$ cat src/rtl/timer_pkg.sv
// Shared encodings for the bus timer: FSM states, register offsets, CTRL layout and modes.
package timer_pkg;

  localparam logic [1:0] ST_IDLE = 2'd0;
  localparam logic [1:0] ST_CNT  = 2'd1;
  localparam logic [1:0] ST_INT  = 2'd2;

  localparam logic [1:0] ADDR_CTRL   = 2'd0;
  localparam logic [1:0] ADDR_PRESET = 2'd1;
  localparam logic [1:0] ADDR_COUNT  = 2'd2;

  localparam int CTRL_EN      = 0;
  localparam int CTRL_MODE_LO = 1;
  localparam int CTRL_MODE_HI = 2;
  localparam int CTRL_IM      = 3;

  localparam logic [1:0] MODE_ONESHOT = 2'b00;
  localparam logic [1:0] MODE_RELOAD  = 2'b01;

  typedef struct packed {
    logic       im;
    logic [1:0] mode;
    logic       en;
  } ctrl_t;

endpackage

$ cat src/rtl/timer_if.sv
// Bridge-to-timer register bus: word offset, write strobe/data, combinational read data and irq.
interface timer_if #(parameter int WIDTH = 32);
  logic [1:0]       addr;
  logic             we;
  logic [WIDTH-1:0] din;
  logic [WIDTH-1:0] dout;
  logic             irq;

  modport master (output addr, we, din, input dout, irq);
  modport slave  (input addr, we, din, output dout, irq);
endinterface

$ cat src/rtl/timer_regfile.sv
// CTRL/PRESET storage, write decode, sticky PEND with clear-on-write, readback mux.
// Writes land on the next edge, reads are combinational; no backpressure.
module timer_regfile
  import timer_pkg::*;
#(
  parameter int WIDTH = 32
) (
  input  logic             clk,
  input  logic             rst,
  input  logic [1:0]       addr,
  input  logic             we,
  input  logic [WIDTH-1:0] din,
  input  logic [WIDTH-1:0] count,
  input  logic             en_clr,
  input  logic             pend_set,
  input  logic             pend_clr,
  output logic             en,
  output logic             im,
  output logic             reload,
  output logic [WIDTH-1:0] preset,
  output logic             pend,
  output logic [WIDTH-1:0] dout
);

  ctrl_t ctrl_q;
  logic  wr_ctrl;
  logic  wr_preset;

  assign wr_ctrl   = we && (addr == ADDR_CTRL);
  assign wr_preset = we && (addr == ADDR_PRESET);

  always_ff @(posedge clk) begin
    if (rst) begin
      ctrl_q <= '0;
      preset <= '0;
      pend   <= 1'b0;
    end else begin
      // A software CTRL write overrides the FSM's end-of-one-shot EN clear.
      if (wr_ctrl) begin
        ctrl_q.en <= din[CTRL_EN];
        ctrl_q.im <= din[CTRL_IM];
`ifdef TIMER_AUTO_RELOAD_EN
        ctrl_q.mode <= din[CTRL_MODE_HI:CTRL_MODE_LO];
`endif
      end else if (en_clr) begin
        ctrl_q.en <= 1'b0;
      end

      if (wr_preset) begin
        preset <= din;
      end

      if (pend_set) begin
        pend <= 1'b1;
      end else if (wr_ctrl || wr_preset || pend_clr) begin
        pend <= 1'b0;
      end
    end
  end

  assign en = ctrl_q.en;
  assign im = ctrl_q.im;

`ifdef TIMER_AUTO_RELOAD_EN
  assign reload = (ctrl_q.mode == MODE_RELOAD);
`else
  assign reload = 1'b0;
`endif

  always_comb begin
    dout = '0;
    case (addr)
      ADDR_CTRL:   dout[3:0] = ctrl_q;
      ADDR_PRESET: dout      = preset;
      ADDR_COUNT:  dout      = count;
      default:     dout      = '0;
    endcase
  end

endmodule

$ cat src/rtl/timer_dev.sv
// 32-bit down-counting bus timer, one-shot or auto-reload (TIMER_AUTO_RELOAD_EN) with maskable irq.
// Register writes take 1 edge, reads are combinational; no backpressure.
module timer_dev
  import timer_pkg::*;
#(
  parameter int WIDTH = 32
) (
  input  logic   clk,
  input  logic   rst,
  timer_if.slave bus
);

  logic [1:0]       state;
  logic [WIDTH-1:0] count;
  logic [WIDTH-1:0] preset;
  logic             en;
  logic             im;
  logic             reload;
  logic             pend;
  logic             pend_set;
  logic             en_clr;
  logic             pend_clr;

  timer_regfile #(.WIDTH(WIDTH)) u_regfile (
    .clk      (clk),
    .rst      (rst),
    .addr     (bus.addr),
    .we       (bus.we),
    .din      (bus.din),
    .count    (count),
    .en_clr   (en_clr),
    .pend_set (pend_set),
    .pend_clr (pend_clr),
    .en       (en),
    .im       (im),
    .reload   (reload),
    .preset   (preset),
    .pend     (pend),
    .dout     (bus.dout)
  );

  // COUNT of 0 or 1 both terminate, so PRESET=0 acts like PRESET=1 and never wraps.
  assign pend_set = (state == ST_CNT) && en && (count <= WIDTH'(1));
  assign en_clr   = (state == ST_INT) && !reload;
  assign pend_clr = (state == ST_INT) && reload;

  always_ff @(posedge clk) begin
    if (rst) begin
      state <= ST_IDLE;
      count <= '0;
    end else begin
      case (state)
        ST_IDLE: begin
          if (en) begin
            count <= preset;
            state <= ST_CNT;
          end
        end
        ST_CNT: begin
          if (!en) begin
            state <= ST_IDLE;
          end else if (count <= WIDTH'(1)) begin
            count <= '0;
            state <= ST_INT;
          end else begin
            count <= count - WIDTH'(1);
          end
        end
        ST_INT: begin
`ifdef TIMER_AUTO_RELOAD_EN
          if (reload) begin
            count <= preset;
            state <= ST_CNT;
          end else begin
            state <= ST_IDLE;
          end
`else
          state <= ST_IDLE;
`endif
        end
        default: state <= ST_IDLE;
      endcase
    end
  end

  assign bus.irq = im & pend;

endmodule

$ cat src/flat_wrapper.sv
// flat-port wrapper written by rule: the top's interface ports become plain ports
module timer_dev_flat import timer_pkg::*;
#(
  parameter int WIDTH = 32
)
  (clk, rst, bus_addr, bus_we, bus_din, bus_dout, bus_irq);
  timer_if #(.WIDTH(WIDTH)) bus_i ();
  input  logic clk;
  input  logic rst;
  input wire logic [$bits(bus_i.addr)-1:0] bus_addr;
  input wire logic [$bits(bus_i.we)-1:0] bus_we;
  input wire logic [$bits(bus_i.din)-1:0] bus_din;
  output wire logic [$bits(bus_i.dout)-1:0] bus_dout;
  output wire logic [$bits(bus_i.irq)-1:0] bus_irq;
  assign bus_i.addr = bus_addr;
  assign bus_i.we = bus_we;
  assign bus_i.din = bus_din;
  assign bus_dout = bus_i.dout;
  assign bus_irq = bus_i.irq;
  timer_dev #(.WIDTH(WIDTH)) u_core (.clk(clk), .rst(rst), .bus(bus_i));
endmodule
$ cat config.mk
export PLATFORM = ihp-sg13g2
export DESIGN_NAME = timer_dev_flat
export DESIGN_NICKNAME = d
export VERILOG_FILES = /design/src/rtl/timer_pkg.sv /design/src/rtl/timer_if.sv /design/src/rtl/timer_regfile.sv /design/src/rtl/timer_dev.sv /design/src/flat_wrapper.sv
export SDC_FILE = /design/constraint.sdc
export NUM_CORES = 1
export LEC_CHECK = 0
export BUFFER_PORTS_ARGS = -buffer_cell sg13g2_buf_2
export CAP_MARGIN = 0
export CORE_MARGIN = 25
export CORE_UTILIZATION = 53
export CTS_BUF_LIST = sg13g2_buf_8
export CTS_CLUSTER_SIZE = 7
export DETAILED_ROUTE_END_ITERATION = 16
export PLACE_DENSITY = 0.77
export SLEW_MARGIN = 15
export SYNTH_ARGS = -nofsm -noshare
export SYNTH_HDL_FRONTEND = slang
export SYNTH_SLANG_ARGS = --single-unit
$ cat constraint.sdc
create_clock -name clk -period 1.7 [get_ports clk]
set_clock_uncertainty 0.1 [all_clocks]
set_input_delay 0.34 -clock clk [delete_from_list [all_inputs] [get_ports clk]]
set_output_delay 0.34 -clock clk [all_outputs]
set_load 0.02 [all_outputs]
$ cat ihp-sg13g2_excerpts/config.mk
# Some lines of ihp-sg13g2/config.mk
# The design's config.mk overrides what is set with ?=.
export DONT_USE_CELLS += \
sg13g2_lgcp_1 \
sg13g2_sighold \
sg13g2_slgcp_1 \
sg13g2_dfrbp_2
export MIN_ROUTING_LAYER    ?= Metal2
export MAX_ROUTING_LAYER    ?= Metal5
$ cat ihp-sg13g2_excerpts/tech.lef
# Some lines of ihp-sg13g2/lef/sg13g2_tech.lef
LAYER Metal1
  TYPE ROUTING ;
  DIRECTION HORIZONTAL ;
  PITCH 0.42 ;
  WIDTH 0.16 ;
END Metal1
LAYER Metal2
  TYPE ROUTING ;
  DIRECTION VERTICAL ;
  PITCH 0.48 ;
  WIDTH 0.20 ;
END Metal2
LAYER Metal3
  TYPE ROUTING ;
  DIRECTION HORIZONTAL ;
  PITCH 0.42 ;
  WIDTH 0.20 ;
END Metal3
LAYER Metal4
  TYPE ROUTING ;
  DIRECTION VERTICAL ;
  PITCH 0.48 ;
  WIDTH 0.20 ;
END Metal4
LAYER Metal5
  TYPE ROUTING ;
  DIRECTION HORIZONTAL ;
  PITCH 0.42 ;
  WIDTH 0.20 ;
END Metal5
# Some lines of ihp-sg13g2/lef/sg13g2_stdcell.lef
SITE CoreSite
  CLASS CORE ;
  SIZE 0.48 BY 3.78 ;
END CoreSite
$ cat ihp-sg13g2_excerpts/setRC.tcl
# Some lines of ihp-sg13g2/setRC.tcl
# Resistance in kohm and capacitance in pF, per um of wire. Final timing uses extracted values instead.
set_layer_rc -layer Metal2 -resistance 2.53519E-03 -capacitance 1.69121E-04
set_layer_rc -layer Metal3 -resistance 1.54329E-03 -capacitance 1.82832E-04
set_layer_rc -layer Metal4 -resistance 6.31424E-04 -capacitance 1.66454E-04
set_layer_rc -layer Metal5 -resistance 6.84051E-04 -capacitance 8.57431E-05
set_wire_rc -signal -resistance 2.07259E-03 -capacitance 1.73072E-04
set_wire_rc -clock -resistance 2.48603E-03 -capacitance 1.44812E-04
$ cat ihp-sg13g2_excerpts/cells.lib
/* An excerpt, not the whole library; the values are those that the flow read. Cells: for some kinds
   of gate, the type with the most total area after synthesis (run 1). Some cells of the worst setup
   path after synthesis (run 1) are included. Delay tables are given for some arcs of that path. Of
   an arc's conditions, only those that set its delay on the path are kept. Other cells, attributes
   and tables are omitted. */
/* ihp-sg13g2/lib/sg13g2_stdcell_typ_1p20V_25C.lib */
library (sg13g2_stdcell_typ_1p20V_25C) {
  delay_model : table_lookup;
  capacitive_load_unit (1,pf);
  leakage_power_unit : "1pW";
  time_unit : "1ns";
  voltage_unit : "1V";
  nom_temperature : 25;
  nom_voltage : 1.2;
  operating_conditions (sg13g2_stdcell_typ_1p20V_25C) {
    process : 1;
    temperature : 25;
    voltage : 1.2;
  }
  lu_table_template (TIMING_DELAY_7x7ds1) {
    variable_1 : input_net_transition;
    variable_2 : total_output_net_capacitance;
  }
  cell (sg13g2_a21oi_1) {
    area : 9.072;
    cell_leakage_power : 114.477;
    pin (Y) {
      direction : "output";
      function : "!((A1*A2)+B1)";
    }
    pin (A1) {
      direction : "input";
      capacitance : 0.00301392;
    }
    pin (A2) {
      direction : "input";
      capacitance : 0.00304949;
    }
    pin (B1) {
      direction : "input";
      capacitance : 0.00287829;
    }
  }
  cell (sg13g2_a221oi_1) {
    area : 14.5152;
    pin (Y) {
      direction : "output";
      function : "!((A1*A2)+(B1*B2)+C1)";
      timing () {
        related_pin : "B2";
        timing_sense : negative_unate;
        timing_type : combinational;
        when : "(A1 * !A2 * B1 * !C1)";
        cell_rise (TIMING_DELAY_7x7ds1) {
          index_1 ("0.0186, 0.0966, 0.174, 0.3294, 0.6408, 1.263, 2.5074");
          index_2 ("0.001, 0.0234, 0.039, 0.0648, 0.108, 0.18, 0.3");
          values ( \
            "0.107336, 0.3069, 0.444153, 0.670791, 1.05023, 1.68157, 2.73412", \
            "0.136267, 0.33759, 0.475176, 0.70241, 1.08132, 1.71433, 2.76564", \
            "0.157489, 0.364341, 0.502094, 0.729024, 1.10886, 1.74051, 2.79396", \
            "0.190059, 0.415989, 0.55627, 0.784059, 1.16386, 1.79589, 2.8489", \
            "0.23475, 0.5061, 0.657984, 0.894278, 1.27707, 1.90975, 2.9628", \
            "0.292029, 0.639331, 0.81966, 1.08393, 1.48967, 2.13348, 3.18669", \
            "0.375875, 0.83052, 1.06028, 1.38107, 1.84952, 2.54799, 3.6347" \
          );
        }
      }
    }
    pin (A1) {
      direction : "input";
      capacitance : 0.00296655;
    }
    pin (A2) {
      direction : "input";
      capacitance : 0.00300247;
    }
    pin (B1) {
      direction : "input";
      capacitance : 0.00292453;
    }
    pin (B2) {
      direction : "input";
      capacitance : 0.00302059;
    }
    pin (C1) {
      direction : "input";
      capacitance : 0.0028559;
    }
  }
  cell (sg13g2_buf_1) {
    area : 7.2576;
    cell_leakage_power : 110.317;
    pin (X) {
      direction : "output";
      function : "A";
    }
    pin (A) {
      direction : "input";
      capacitance : 0.00226339;
    }
  }
  cell (sg13g2_dfrbpq_1) {
    area : 48.9888;
    cell_leakage_power : 510.516;
    pin (Q) {
      direction : "output";
      function : "IQ";
      timing () {
        related_pin : "CLK";
        timing_sense : non_unate;
        timing_type : rising_edge;
        cell_fall (TIMING_DELAY_7x7ds1) {
          index_1 ("0.0186, 0.0966, 0.174, 0.3294, 0.6408, 1.263, 2.5074");
          index_2 ("0.001, 0.0234, 0.039, 0.0648, 0.108, 0.18, 0.3");
          values ( \
            "0.154285, 0.209118, 0.243731, 0.300859, 0.396453, 0.555453, 0.820278", \
            "0.191894, 0.246853, 0.281603, 0.338701, 0.434144, 0.593605, 0.857955", \
            "0.217177, 0.272107, 0.306819, 0.363899, 0.459339, 0.618299, 0.883161", \
            "0.253708, 0.308658, 0.343414, 0.400468, 0.495945, 0.654813, 0.919667", \
            "0.304544, 0.359502, 0.394272, 0.451322, 0.546755, 0.705678, 0.97054", \
            "0.373717, 0.428682, 0.463415, 0.520528, 0.615938, 0.774976, 1.03977", \
            "0.460282, 0.51517, 0.549932, 0.607023, 0.702482, 0.861511, 1.12629" \
          );
        }
      }
    }
    pin (CLK) {
      direction : "input";
      capacitance : 0.00276968;
    }
    pin (D) {
      direction : "input";
      capacitance : 0.00141962;
    }
    pin (RESET_B) {
      direction : "input";
      capacitance : 0.00508666;
    }
    ff (IQ,IQN) {
      clear : "RESET_B'";
      clocked_on : "CLK";
      next_state : "D";
    }
  }
  cell (sg13g2_nand2_1) {
    area : 7.2576;
    cell_leakage_power : 81.2456;
    pin (Y) {
      direction : "output";
      function : "!(A*B)";
    }
    pin (A) {
      direction : "input";
      capacitance : 0.00288593;
    }
    pin (B) {
      direction : "input";
      capacitance : 0.00297812;
    }
  }
  cell (sg13g2_nor2_1) {
    area : 7.2576;
    pin (Y) {
      direction : "output";
      function : "!(A+B)";
      timing () {
        related_pin : "B";
        timing_sense : negative_unate;
        timing_type : combinational;
        cell_fall (TIMING_DELAY_7x7ds1) {
          index_1 ("0.0186, 0.0966, 0.174, 0.3294, 0.6408, 1.263, 2.5074");
          index_2 ("0.001, 0.0234, 0.039, 0.0648, 0.108, 0.18, 0.3");
          values ( \
            "0.0219387, 0.0737406, 0.108211, 0.165142, 0.260506, 0.419373, 0.68405", \
            "0.0431965, 0.119781, 0.157191, 0.215366, 0.310773, 0.469518, 0.734276", \
            "0.0545436, 0.154157, 0.198188, 0.261703, 0.359724, 0.518755, 0.783124", \
            "0.0688692, 0.205559, 0.262306, 0.339533, 0.449556, 0.615191, 0.880689", \
            "0.0873237, 0.280785, 0.358076, 0.459941, 0.597672, 0.790102, 1.0737", \
            "0.10902, 0.384406, 0.495475, 0.63532, 0.822689, 1.06863, 1.40788", \
            "0.131103, 0.515321, 0.67762, 0.882984, 1.14255, 1.48329, 1.92656" \
          );
        }
      }
    }
    pin (A) {
      direction : "input";
      capacitance : 0.00304068;
    }
    pin (B) {
      direction : "input";
      capacitance : 0.00291906;
    }
  }
}
---- Cells and area after synthesis (run 1), for the excerpt's cell types ----
instances and area
  cell                           number  area (sq um)
  dfrbpq_1                       69      3380.2
  a21oi_1                        71      644.1
  nand2_1                        85      616.9
  buf_1                          39      283.0
  a221oi_1                       18      261.3
  nor2_1                         36      261.3
  types not in the excerpt (22)  229     2312.0
  all cells                      547     7758.8

---- Slew, load and delay along the worst setup path after synthesis (run 1) ----
OpenSTA, ideal clock, no wires.
launch
  kind .................................... register to register
  launch clock arrival .................... 0.0000 ns
arcs
  cell      timing arc  transitions  input transition (ns)  fanout  load (pF)  arc delay (ns)
  dfrbpq_1  CLK->Q      rise->fall   0.0000                 1       0.0084     0.1635
  buf_8     A->X        fall->fall   0.0358                 6       0.0207     0.0782
  nor4_2    A->Y        fall->rise   0.0239                 5       0.0152     0.1984
  nand3_1   B->Y        rise->fall   0.1890                 1       0.0036     0.1170
  buf_4     A->X        fall->fall   0.0751                 4       0.0164     0.1003
  buf_2     A->X        fall->fall   0.0294                 10      0.0282     0.1027
  nor4_1    B->Y        fall->rise   0.0553                 2       0.0082     0.2086
  mux2_1    S->X        rise->fall   0.2009                 1       0.0030     0.2043
  a221oi_1  B2->Y       fall->rise   0.0359                 1       0.0030     0.1315
  nor2_1    B->Y        rise->fall   0.1084                 1       0.0014     0.0465
at the end point
  data arrival time ....................... 1.3510 ns
  data required time ...................... 1.4762 ns
  setup slack ............................. 0.1253 ns

==> summary.md, run 1 <==
| Metric | Value |
|---|---|
| Startpoint types | input pin |
| Diodes inserted | 0 |
| PD cells | a little under 400 mW/mm2 |
| Maximum vdd drop | a little under 6 mV |
| Buffers added on ports | about 70 |
| Hold Vio Cnt, Final | 0 |
| Setup violations, final | 0 |
| Synth top area share | between 40% and 50% |
| Slowest-stage cell, CP | nor2b_1 |
| RSZ-0062 raised after global routing | false |
| Crit path max-delay family | buffers and inverters |
| Slew Viols, Final | 0 |
| CTS tree | built |
| FF+latch count, synth | ~70 |
| Max cap viols | 0 |
| Worst path arrival time | 1.18 ns |
| Core Rows | 31 |
| Hold Path Origin | bus_din[6] |
| GRT Resource Usage Total | approximately 9% |
| Core ar. | 0.0141 mm2 |
| Critical path buffers and inverters | 7 |
| Post-detail-place hpwl | ~15000 um |
| WL Metal2 | 9150 um |
| Vias in the first global route | 4460 |
| CTS Buf Count | 17 |
| Layout cell share with drive strength beyond 1 | 14.4% |
| Metal4 wire length | 1070 um |
| Critical Path Stages | 9 |
| Post-layout minimum cycle time | ~1.6 ns |
| WL/cell | approximately 25 um |
| Failing checks | fanout limit |
| Worst path max stage delay | between 0.1 and 0.15 ns |
| Yosys top cell by area | dfrbpq_1 |
| Antenna viol nets, final | 0 |
| First-pass GRT wire length | 29200 um |
| Final wirelength | 18500 um |
| Worst reg-to-reg path cell count | 7 |
| Drt drc | 0 |
| CTS max path bufs | 2 |
| Metal3 wire len | between 8000 and 9000 um |
| Reg2reg setup slack | 0.10 ns |
| Most common cell after layout, fill and taps aside | nand2_1 |
| CP Cell Sequence | buf_2, nor2b_1, buf_8, buf_8, buf_2, buf_1, a22oi_1, inv_1, buf_2 |
| Via Count | 4441 |
| Crit path kind | in2out |
| Die height | 171 um |
| DRT Pass-1 Iters | 4 |
| Clk sinks | 69 |
| Final worst setup slack | 0.0840 ns |
| Max H-tree Level | 4 |
| Synthesized area per cell | 14.2 um2 |
| Prevailing post-synth register cell | dfrbpq_1 |
| Period utilisation layout | between 90% and 100% |
| Iteration-0 DRC Markers | 379 |
| Number of well taps | 0 |
| Crit-path max FO | 8 |
| Root buf cell | buf_8 |
| Leak pwr | 324 nW |
| Placer Congestion | 0.504 |
| Setup TNS | 0 ns |
| Mapped Cells | around 550 |
| Worst slack, placed | 0.0344 ns |
| Fmax | between 600 and 700 MHz |
| Later-pin clock latency in the skew report | 0.23 ns |
| Antenna violations before repair | 0 |
| CP endpoint | bus_dout[2] |
| Initial Util | 55.0% |
| Layout area overhead | 24.4% |
| Min-delay worst type | in2reg |
| Layout Nets | 776 |
| Clock slew at reported path FFs | 0.03 ns |
| Status | finished with violations |
| Syn. warnings | 1 |
| Die Wd | 171 um |
| Synth area leaders | dfrbpq_1 (44%), a21oi_1 (8.3%), nand2_1 (8.0%) |
| Boundary pin count | 70 |
| Register area share after synthesis | a little over two fifths |
| Die area | 0.0292 mm2 |
| Slew HR | 90.1% |
| Slew @ Worst Pin | 0.249 ns |
| Cell area after synthesis | about 0.0078 mm2 |
| Crit path from | bus_addr[1] |
| Max-fanout violation count | 1 |
| GR Overflow Total | 0 |
| Drt via density | 5.94 |
| Cell mode on critical path | buf_2 |
| Most frequent cells in the layout | nand2_1 (84), buf_2 (76), buf_1 (74) |
| Reg2reg start | u_core.count[21] |
| Cell variety after synth | 28 |
| CP Data Required Time | ~1.3 ns |
| Largest net degree at the start of global routing | 17 |
| CP Capture Type | output pin |
| Worst r2r dst | u_core.count[13] |
==> tightest hold or removal path, stage by stage <==
cell and delay [ns]:
buf_2 0.06, nand2_1 0.03, a21oi_1 0.05
==> sequential cells by signal, summed over array words and instances (netlist names) <==
signal / cells
u_core.count: 32
u_core.u_regfile.preset: 32
u_core.state: 2
u_core.u_regfile.en: 1
u_core.u_regfile.im: 1
u_core.u_regfile.pend: 1
==> logic make-up after synthesis <==
| family | count (synthesis) | synth area share [%] |
|---|---|---|
| other | 1 | 0.0935 |
| AOI/OAI and AO/OA | 156 | 20.6 |
| DFF | 69 | 43.6 |
| and+or+nand+nor | 220 | 25.3 |
| muxes | 7 | 1.64 |
| buffers and inverters | 94 | 8.82 |
==> cell usage after synthesis (2+ instances only) <==
library cell,n
a21o_1,6
a21oi_1,71
a221oi_1,18
a22oi_1,36
and2_1,8
and3_1,22
buf_1,39
buf_2,3
buf_4,8
dfrbpq_1,69
inv_1,43
mux2_1,7
nand2_1,85
nand2b_1,4
nand3_1,11
nand4_1,3
nor2_1,36
nor2b_1,8
nor3_1,19
nor4_1,5
nor4_2,4
o21ai_1,25
or2_1,7
or3_1,2
or4_1,5
==> per-layer routing <==
layer	GRT usage (%)	share of wire, %
Metal4	0.357	5.8
Metal3	13.9	44
Metal5	0	0.18
Metal2	21.8	50
==> report_power, final <==
group	internal, mW	switching (mW)
registers	2.24	0.0221
logic	0.134	0.198
clock network	0.746	0.483
total	3.12	0.704
==> per-stage QoR <==
step	utilization, %	instances	hold slack [ns]	power (mW)	area [um2]
after floorplan	-	615	0.177	2.47	8250
after CTS	67.9	746	0.170	3.82	9580
after detailed placement	64.6	718	0.200	2.60	9120
final	68.4	748	0.185	3.82	9650
after global routing	68.4	748	0.153	3.95	9650
after global placement	64.6	717	0.196	2.59	9120
==> what timing repair did <==
item	4_1_cts	5_1_grt
hold buffers	0	0
setup buffers	0	2
endpoints found under the setup margin	0	38
gates resized for setup	0	10
==> how the worst min path moves through the flow <==
stage / endpoint / cells past startpoint
6_report: u_core.u_regfile.preset[6] / 3
5_1_grt: u_core.u_regfile.preset[11] / 3
4_1_cts: u_core.u_regfile.preset[25] / 3
3_5_place_dp: u_core.u_regfile.pend / 2
3_3_place_gp: u_core.u_regfile.pend / 2
2_1_floorplan: u_core.u_regfile.pend / 2
==> cell type report <==
class | instances | area (um2)
fill | 741 | 4470
tie | 69 | 501
sequential | 69 | 3380
inverter | 43 | 234
timing repair buffer | 156 | 1350
clock buffer | 17 | 401
multi-input combinational | 383 | 3720
clock inverter | 11 | 59.9
No activity file was read; power rests on OpenSTA's default activity.
==> run 2, diff against run 1 <==
==> constraint.sdc (replaced) <==
create_clock -name clk -period 1.7 [get_ports clk]
set_clock_uncertainty 0.1 [all_clocks]
set_input_delay 0.51 -clock clk [delete_from_list [all_inputs] [get_ports clk]]
set_output_delay 0.51 -clock clk [all_outputs]
set_load 0.02 [all_outputs]
==> run 2 against run 1 <==
Effect of this change: sequential cell count is the same; worst hold slack better by 0.033 ns; register-to-register slack gained 0.02 ns; critical path depth decreased by 2; critical endpoint is now bus_dout[5]; the flow finishes with violations (fanout limit, setup timing); wire length increased by 3.5%; maximum frequency shrank 6.2%; power is 1.1% higher; combinational power increased by 15%; critical path type unchanged; setup slack lost 0.11 ns; final cell count rose by 1.2%.
==> summary.md, run 2 (same netlist as run 1, synthesis figures left out) <==
| Metric | Value |
|---|---|
| CP Capture Type | output pin |
| Drt via density | 6.10 (+2.8%) |
| Max cap viols | 0 (unchanged) |
| Reg2reg setup slack | 0.12 ns (+0.02 ns) |
| Hold buffers post-CTS | 0 (unchanged) |
| Startpoint types | input pin |
| Period utilisation layout | 101% (+6.3 points) |
| Antenna viol nets, final | 0 (unchanged) |
| Layout cell share with drive strength beyond 1 | 19.8% (+5.4 points) |
| Most common cell after layout, fill and taps aside | nand2_1 |
| CP endpoint | bus_dout[5] |
| Max H-tree Level | 4 (unchanged) |
| Post-layout util | 74.5% (+6.1 points) |
| Layout Nets | 785 (+1.2%) |
| Failing checks | fanout limit, setup timing |
| Setup violations, final | 5 (+5) |
| Die Wd | 171 um (unchanged) |
| CTS Buf Count | 17 (unchanged) |
| GRT Resource Usage Total | 9.01% (+0.21 points) |
| Clk sinks | 69 (unchanged) |
| Slew HR | 88.7% (-1.4 points) |
| Crit path from | bus_addr[1] |
| RSZ-0062 raised after global routing | true |
| Hold Vio Cnt, Final | 0 (unchanged) |
| Worst reg-to-reg path cell count | 9 (+2) |
| WL/cell | 25.2 um (+2.3%) |
| Slew Viols, Final | 0 (unchanged) |
| Worst path arrival time | 1.11 ns (-0.07 ns) |
| Diodes inserted | 0 (unchanged) |
| Status | finished with violations |
| First-pass GRT wire length | 30000 um (+2.8%) |
| Fill cells | 617 (-17%) |
| Later-pin clock latency in the skew report | 0.22 ns (about the same) |
| Max-fanout violation count | 1 (unchanged) |
| Post-detail-place hpwl | 14800 um (-0.20%) |
| Root buf cell | buf_8 |
| Placer Congestion | 0.514 (+1.9%) |
| DRT Pass-1 Iters | 5 (+1) |
| Leak pwr | 311 nW (-4.1%) |
| Reg2reg start | u_core.count[11] |
| Largest net degree at the start of global routing | 17 (unchanged) |
| Fmax | 580 MHz (-6.2%) |
| Via Count | 4620 (+4.0%) |
| Slew @ Worst Pin | 0.284 ns (+0.0348 ns) |
| Number of well taps | 0 (unchanged) |
| CTS tree | built |
| Boundary pin count | 70 (unchanged) |
| Largest registers | u_core.count (32), u_core.u_regfile.preset (32), u_core.state (2) |
| Post-layout minimum cycle time | 1.72 ns (+0.107 ns) |
| Die height | 171 um (unchanged) |
| CP Data Required Time | 1.09 ns (-0.17 ns) |
| Worst r2r dst | u_core.count[13] |
| Crit-path max FO | 8 (unchanged) |
| Min-delay worst type | reg2reg |
| Busiest grt layer | Metal2 |
| Iteration-0 DRC Markers | 354 (-6.6%) |
| Cell Count, Final, Fillers Out | 757 (+1.2%) |
| Final worst setup slack | -0.0235 ns (-0.107 ns) |
| Layout area overhead | 35.4% |
| Placed cells | 719 (+0.14%) |
| Maximum vdd drop | 8.71 mV (+50%) |
| Antenna violations before repair | 0 (unchanged) |
| GR Overflow Total | 0 (unchanged) |
| Buffers added on ports | 69 (unchanged) |
| Grt Metal2 use | 22.2% (+0.34 points) |
| Vias in the first global route | 4570 (+2.5%) |
| Die area | 0.0292 mm2 (unchanged) |
| Metal4 Track Usage GR | 0.186% (-0.17 points) |
| Core ar. | 0.0141 mm2 (unchanged) |
| Core Rows | 31 (unchanged) |
| Metal3 Use GR | 14.5% (+0.63 points) |
| Crit path kind | in2out |
| PD cells | 368 mW/mm2 (-7.2%) |
| Clock slew at reported path FFs | 0.03 ns (about the same) |
| Most frequent cells in the layout | nand2_1 (84), buf_1 (75), a21oi_1 (71) |
| Initial Util | 55.0% (unchanged) |
| CTS max path bufs | 2 (unchanged) |
| Drt drc | 0 (unchanged) |
| Final wirelength | 19100 um (+3.5%) |
## run 2: worst min path at each step
stage                                start                           to  cells past startpoint
2_1_floorplan        u_core.u_regfile.pend        u_core.u_regfile.pend                      2
4_1_cts        u_core.u_regfile.preset[26]  u_core.u_regfile.preset[26]                      2
5_1_grt        u_core.u_regfile.preset[26]  u_core.u_regfile.preset[26]                      2
6_report       u_core.u_regfile.preset[26]  u_core.u_regfile.preset[26]                      2
3_3_place_gp         u_core.u_regfile.pend        u_core.u_regfile.pend                      2
3_5_place_dp   u_core.u_regfile.preset[26]  u_core.u_regfile.preset[26]                      2
## run 2: routing by layer
| layer | vias up | wire length [um] |
|---|---|---|
| Metal1 | 2296 | - |
| Metal3 | 239 | 8480 |
| Metal5 | - | 28 |
| Metal2 | 2076 | 9550 |
| Metal4 | 9 | 1050 |
## run 2: repair_timing
item / CTS / global route
setup buffers: 2 / 8
setup endpoints to repair: 32 / 42
gates cloned: 0 / 0
gates resized for setup: 41 / 11
pin swaps: 5 / 17
## run 2: where the power goes
part	switching [mW]	total [mW]	internal, mW
combinational	0.205	0.381	0.176
sequential	0.0225	2.26	2.24
clock	0.475	1.22	0.746
## run 2: cell type report
| type | count | area (um2) | share of cell area, % |
|---|---|---|---|
| repair buffers | 165 | 2140 | 20.4 |
| multi-input cells | 383 | 3740 | 35.6 |
| inverters | 43 | 288 | 2.74 |
| clock inverters | 11 | 59.9 | 0.570 |
| flip-flops and latches | 69 | 3380 | 32.2 |
| clock buffers | 17 | 401 | 3.81 |
| tie cells | 69 | 501 | 4.76 |
## run 2: stage by stage
| stage | hold WS, ns | setup slack, ns | power, mW | area (um2) | TNS [ns] |
|---|---|---|---|---|---|
| 2_1_floorplan | 0.177 | 0.000327 | 2.48 | 8360 | 0 |
| 3_3_place_gp | 0.190 | -0.0633 | 2.59 | 9280 | -1.48 |
| 3_5_place_dp | 0.206 | -0.127 | 2.60 | 9280 | -3.34 |
| 4_1_cts | 0.214 | -0.00107 | 3.85 | 10400 | -0.00123 |
| 5_1_grt | 0.236 | -0.0513 | 3.98 | 10500 | -0.818 |
| 6_report | 0.218 | -0.0235 | 3.87 | 10500 | -0.0410 |
## run 2: worst max-delay path: stages
cell	delay, ns
buf_16	0.06
nor2b_2	0.08
buf_8	0.11
buf_16	0.09
a22oi_1	0.12
inv_2	0.06
buf_8	0.08
==> run 3, diff against run 2 <==
==> constraint.sdc (replaced) <==
create_clock -name clk -period 1.7 [get_ports clk]
set_clock_uncertainty 0.1 [all_clocks]
set_input_delay 0.085 -clock clk [delete_from_list [all_inputs] [get_ports clk]]
set_output_delay 0.085 -clock clk [all_outputs]
set_load 0.02 [all_outputs]
==> run 3 against run 2 <==
Effect of this change: the flow finishes with violations (fanout limit); wire length down 0.58%; sequential power about the same; die area unchanged; clock-buffer cell count unchanged; cell area down 4.6%; sequential cell count unchanged; setup slack better by 0.12 ns; combinational power down 6.3%; critical path type is now reg2reg; largest cell class unchanged; final cell count up 1.5%; via count down 0.76%.
==> summary.md, run 3 (same netlist as run 1, synthesis figures left out) <==
| Metric | Value |
|---|---|
| Fill cells | 680 (+10%) |
| Sequential power share | 59.0% (+0.5 points) |
| Max cap viols | 0 (unchanged) |
| Die Wd | 171 um (unchanged) |
| Most frequent cells in the layout | nand2_1 (85), buf_2 (74), a21oi_1 (71) |
| Crit-path max FO | 7 (-1) |
| Final worst setup slack | 0.0951 ns (+0.119 ns) |
| Startpoint types | flop |
| Slew HR | 89.8% (+1.1 points) |
| Drt drc | 0 (unchanged) |
| Initial Util | 55.0% (unchanged) |
| Maximum vdd drop | 4.82 mV (-45%) |
| Die height | 171 um (unchanged) |
| Iteration-0 DRC Markers | 309 (-13%) |
| Fmax | 623 MHz (+7.4%) |
| Root buf cell | buf_8 |
| Post-layout util | 71.0% (-3.5 points) |
| Largest net degree at the start of global routing | 17 (unchanged) |
| Comb power frac | 9.3% (-0.6 points) |
| Most common cell after layout, fill and taps aside | nand2_1 |
| Worst path arrival time | 1.60 ns (+0.49 ns) |
| Slew Viols, Final | 0 (unchanged) |
| Later-pin clock latency in the skew report | 0.23 ns (about the same) |
| WHS Endpoint | u_core.u_regfile.im |
| Worst slack, placed | 0.0825 ns (+0.209 ns) |
| Placer Congestion | 0.501 (-2.4%) |
| Postcts setup bufs | 0 (-2) |
| GRT Resource Usage Total | 9.01% (about the same) |
| Antenna violations before repair | 0 (unchanged) |
| Post-layout minimum cycle time | 1.60 ns (-0.119 ns) |
| Final wirelength | 19000 um (-0.58%) |
| Slew @ Worst Pin | 0.255 ns (-0.0281 ns) |
| Reg2reg start | u_core.count[21] |
| Antenna viol nets, final | 0 (unchanged) |
| Hold Slack | 0.0662 ns (-0.152 ns) |
| CP Capture Type | flop |
| Diodes inserted | 0 (unchanged) |
| CTS tree | built |
| Min-delay worst type | in2reg |
| Post-detail-place hpwl | 14600 um (-1.2%) |
| Clock slew at reported path FFs | 0.03 ns (about the same) |
| Setup TNS | 0 ns (+0.0410 ns) |
| Via Count | 4585 (-0.76%) |
| Largest registers | u_core.count (32), u_core.u_regfile.preset (32), u_core.state (2) |
| Period utilisation layout | 94.4% (-7.0 points) |
| Leak pwr | 315 nW (+1.3%) |
| Hold path depth | 3 (+1) |
| RSZ-0062 raised after global routing | false |
| Die area | 0.0292 mm2 (unchanged) |
| CTS max path bufs | 2 (unchanged) |
| Clk sinks | 69 (unchanged) |
| Worst reg-to-reg path cell count | 7 (-2) |
| Status | finished with violations |
| Layout Nets | 796 (+1.4%) |
| Core ar. | 0.0141 mm2 (unchanged) |
| Layout area overhead | 29.2% |
| Number of well taps | 0 (unchanged) |
| GR Overflow Total | 0 (unchanged) |
| Core Rows | 31 (unchanged) |
| Setup violations, final | 0 (-5) |
| Drt via density | 5.97 (-2.2%) |
| CP Data Required Time | 1.70 ns (+0.61 ns) |
| Net Sw Power | 0.695 mW (-1.1%) |
| Failing checks | fanout limit |
| Worst r2r dst | u_core.count[10] |
| PD cells | 383 mW/mm2 (+4.1%) |
| Layout cell share with drive strength beyond 1 | 13.0% (-6.8 points) |
| Int Pwr | 3.14 mW (-0.62%) |
| Hold Path Origin | bus_addr[0] |
| WL/cell | 24.7 um (-2.0%) |
| Buffers added on ports | 69 (unchanged) |
| Hold Vio Cnt, Final | 0 (unchanged) |
| Max-fanout violation count | 1 (unchanged) |
| DRT Pass-1 Iters | 5 (unchanged) |
| Crit path kind | reg2reg |
| Boundary pin count | 70 (unchanged) |
| First-pass GRT wire length | 29900 um (-0.34%) |
| Max H-tree Level | 4 (unchanged) |
| Vias in the first global route | 4553 (-0.37%) |
| Clk network pwr share | 31.8% (+0.2 points) |
| Sw Ratio | 18.1% (-0.070 points) |
| CTS Buf Count | 17 (unchanged) |
| Reg2reg setup slack | 0.1 ns (-0.02 ns) |
[run 3: changes by cell type in the layout (fill, tap and decap cells not counted), moves of 6 or more]
cell,delta
buf_1,-6
buf_2,+29
inv_1,+30
inv_2,-30
dlygate4sd3_1,+33
buf_16,-7
buf_8,-35
[run 3: worst max path at each step]
stage,start,to,slack [ns],cells after the start
2_1_floorplan,u_core.count[9],u_core.count[23],0.13,9
3_3_place_gp,u_core.count[9],u_core.count[25],0.15,9
3_5_place_dp,u_core.count[4],u_core.count[21],0.08,7
4_1_cts,u_core.count[9],u_core.count[31],0.06,9
5_1_grt,u_core.count[21],u_core.count[10],0.006,7
6_report,u_core.count[21],u_core.count[10],0.1,7
[run 3: power groups by stage]
stage | logic (mW) | clock network [mW] | registers [mW]
4_1_cts | 0.344 | 1.23 | 2.26
3_3_place_gp | 0.291 | 0 | 2.28
5_1_grt | 0.390 | 1.31 | 2.26
2_1_floorplan | 0.203 | 0 | 2.27
6_report | 0.357 | 1.22 | 2.26
3_5_place_dp | 0.296 | 0 | 2.28
[run 3: area by class of cell]
type | count | area, um2 | area share [%]
multi-input cells | 383 | 3740 | 37.3
flip-flops and latches | 69 | 3380 | 33.7
clock inverters | 11 | 59.9 | 0.597
clock buffers | 17 | 401 | 4.00
repair buffers | 176 | 1710 | 17.1
tie cells | 69 | 501 | 5.00
inverters | 43 | 234 | 2.34
[run 3: through the flow]
| step | cells | total power [mW] | cell area (um2) |
|---|---|---|---|
| finish | 768 | 3.84 | 10000 |
| global route | 768 | 3.96 | 10000 |
| CTS | 768 | 3.84 | 9970 |
| detailed placement | 707 | 2.58 | 8970 |
| global placement | 707 | 2.57 | 8970 |
| floorplan | 615 | 2.47 | 8250 |
[run 3: worst max-delay path, stage by stage (launching register included)]
cell and delay (ns):
dfrbpq_1 0.25, nor3_1 0.17, nand4_1 0.21, nor4_2 0.22
buf_2 0.17, nor2_1 0.13, a221oi_1 0.15, a21oi_1 0.09
[run 3: what timing repair did]
| item | in CTS | in global routing |
|---|---|---|
| gates resized for setup | 0 | 7 |
| hold buffers | 33 | 0 |
| hold endpoints to repair | 36 | 0 |
| endpoints found under the setup margin | 0 | 17 |
[run 3: per-layer routing]
layer	wire (um)	vias to the layer above	track usage (%)
Metal1	-	2316	-
Metal2	9530	2043	22.7
Metal3	8360	222	14.2
Metal4	1080	4	0.0932
Metal5	23	-	0
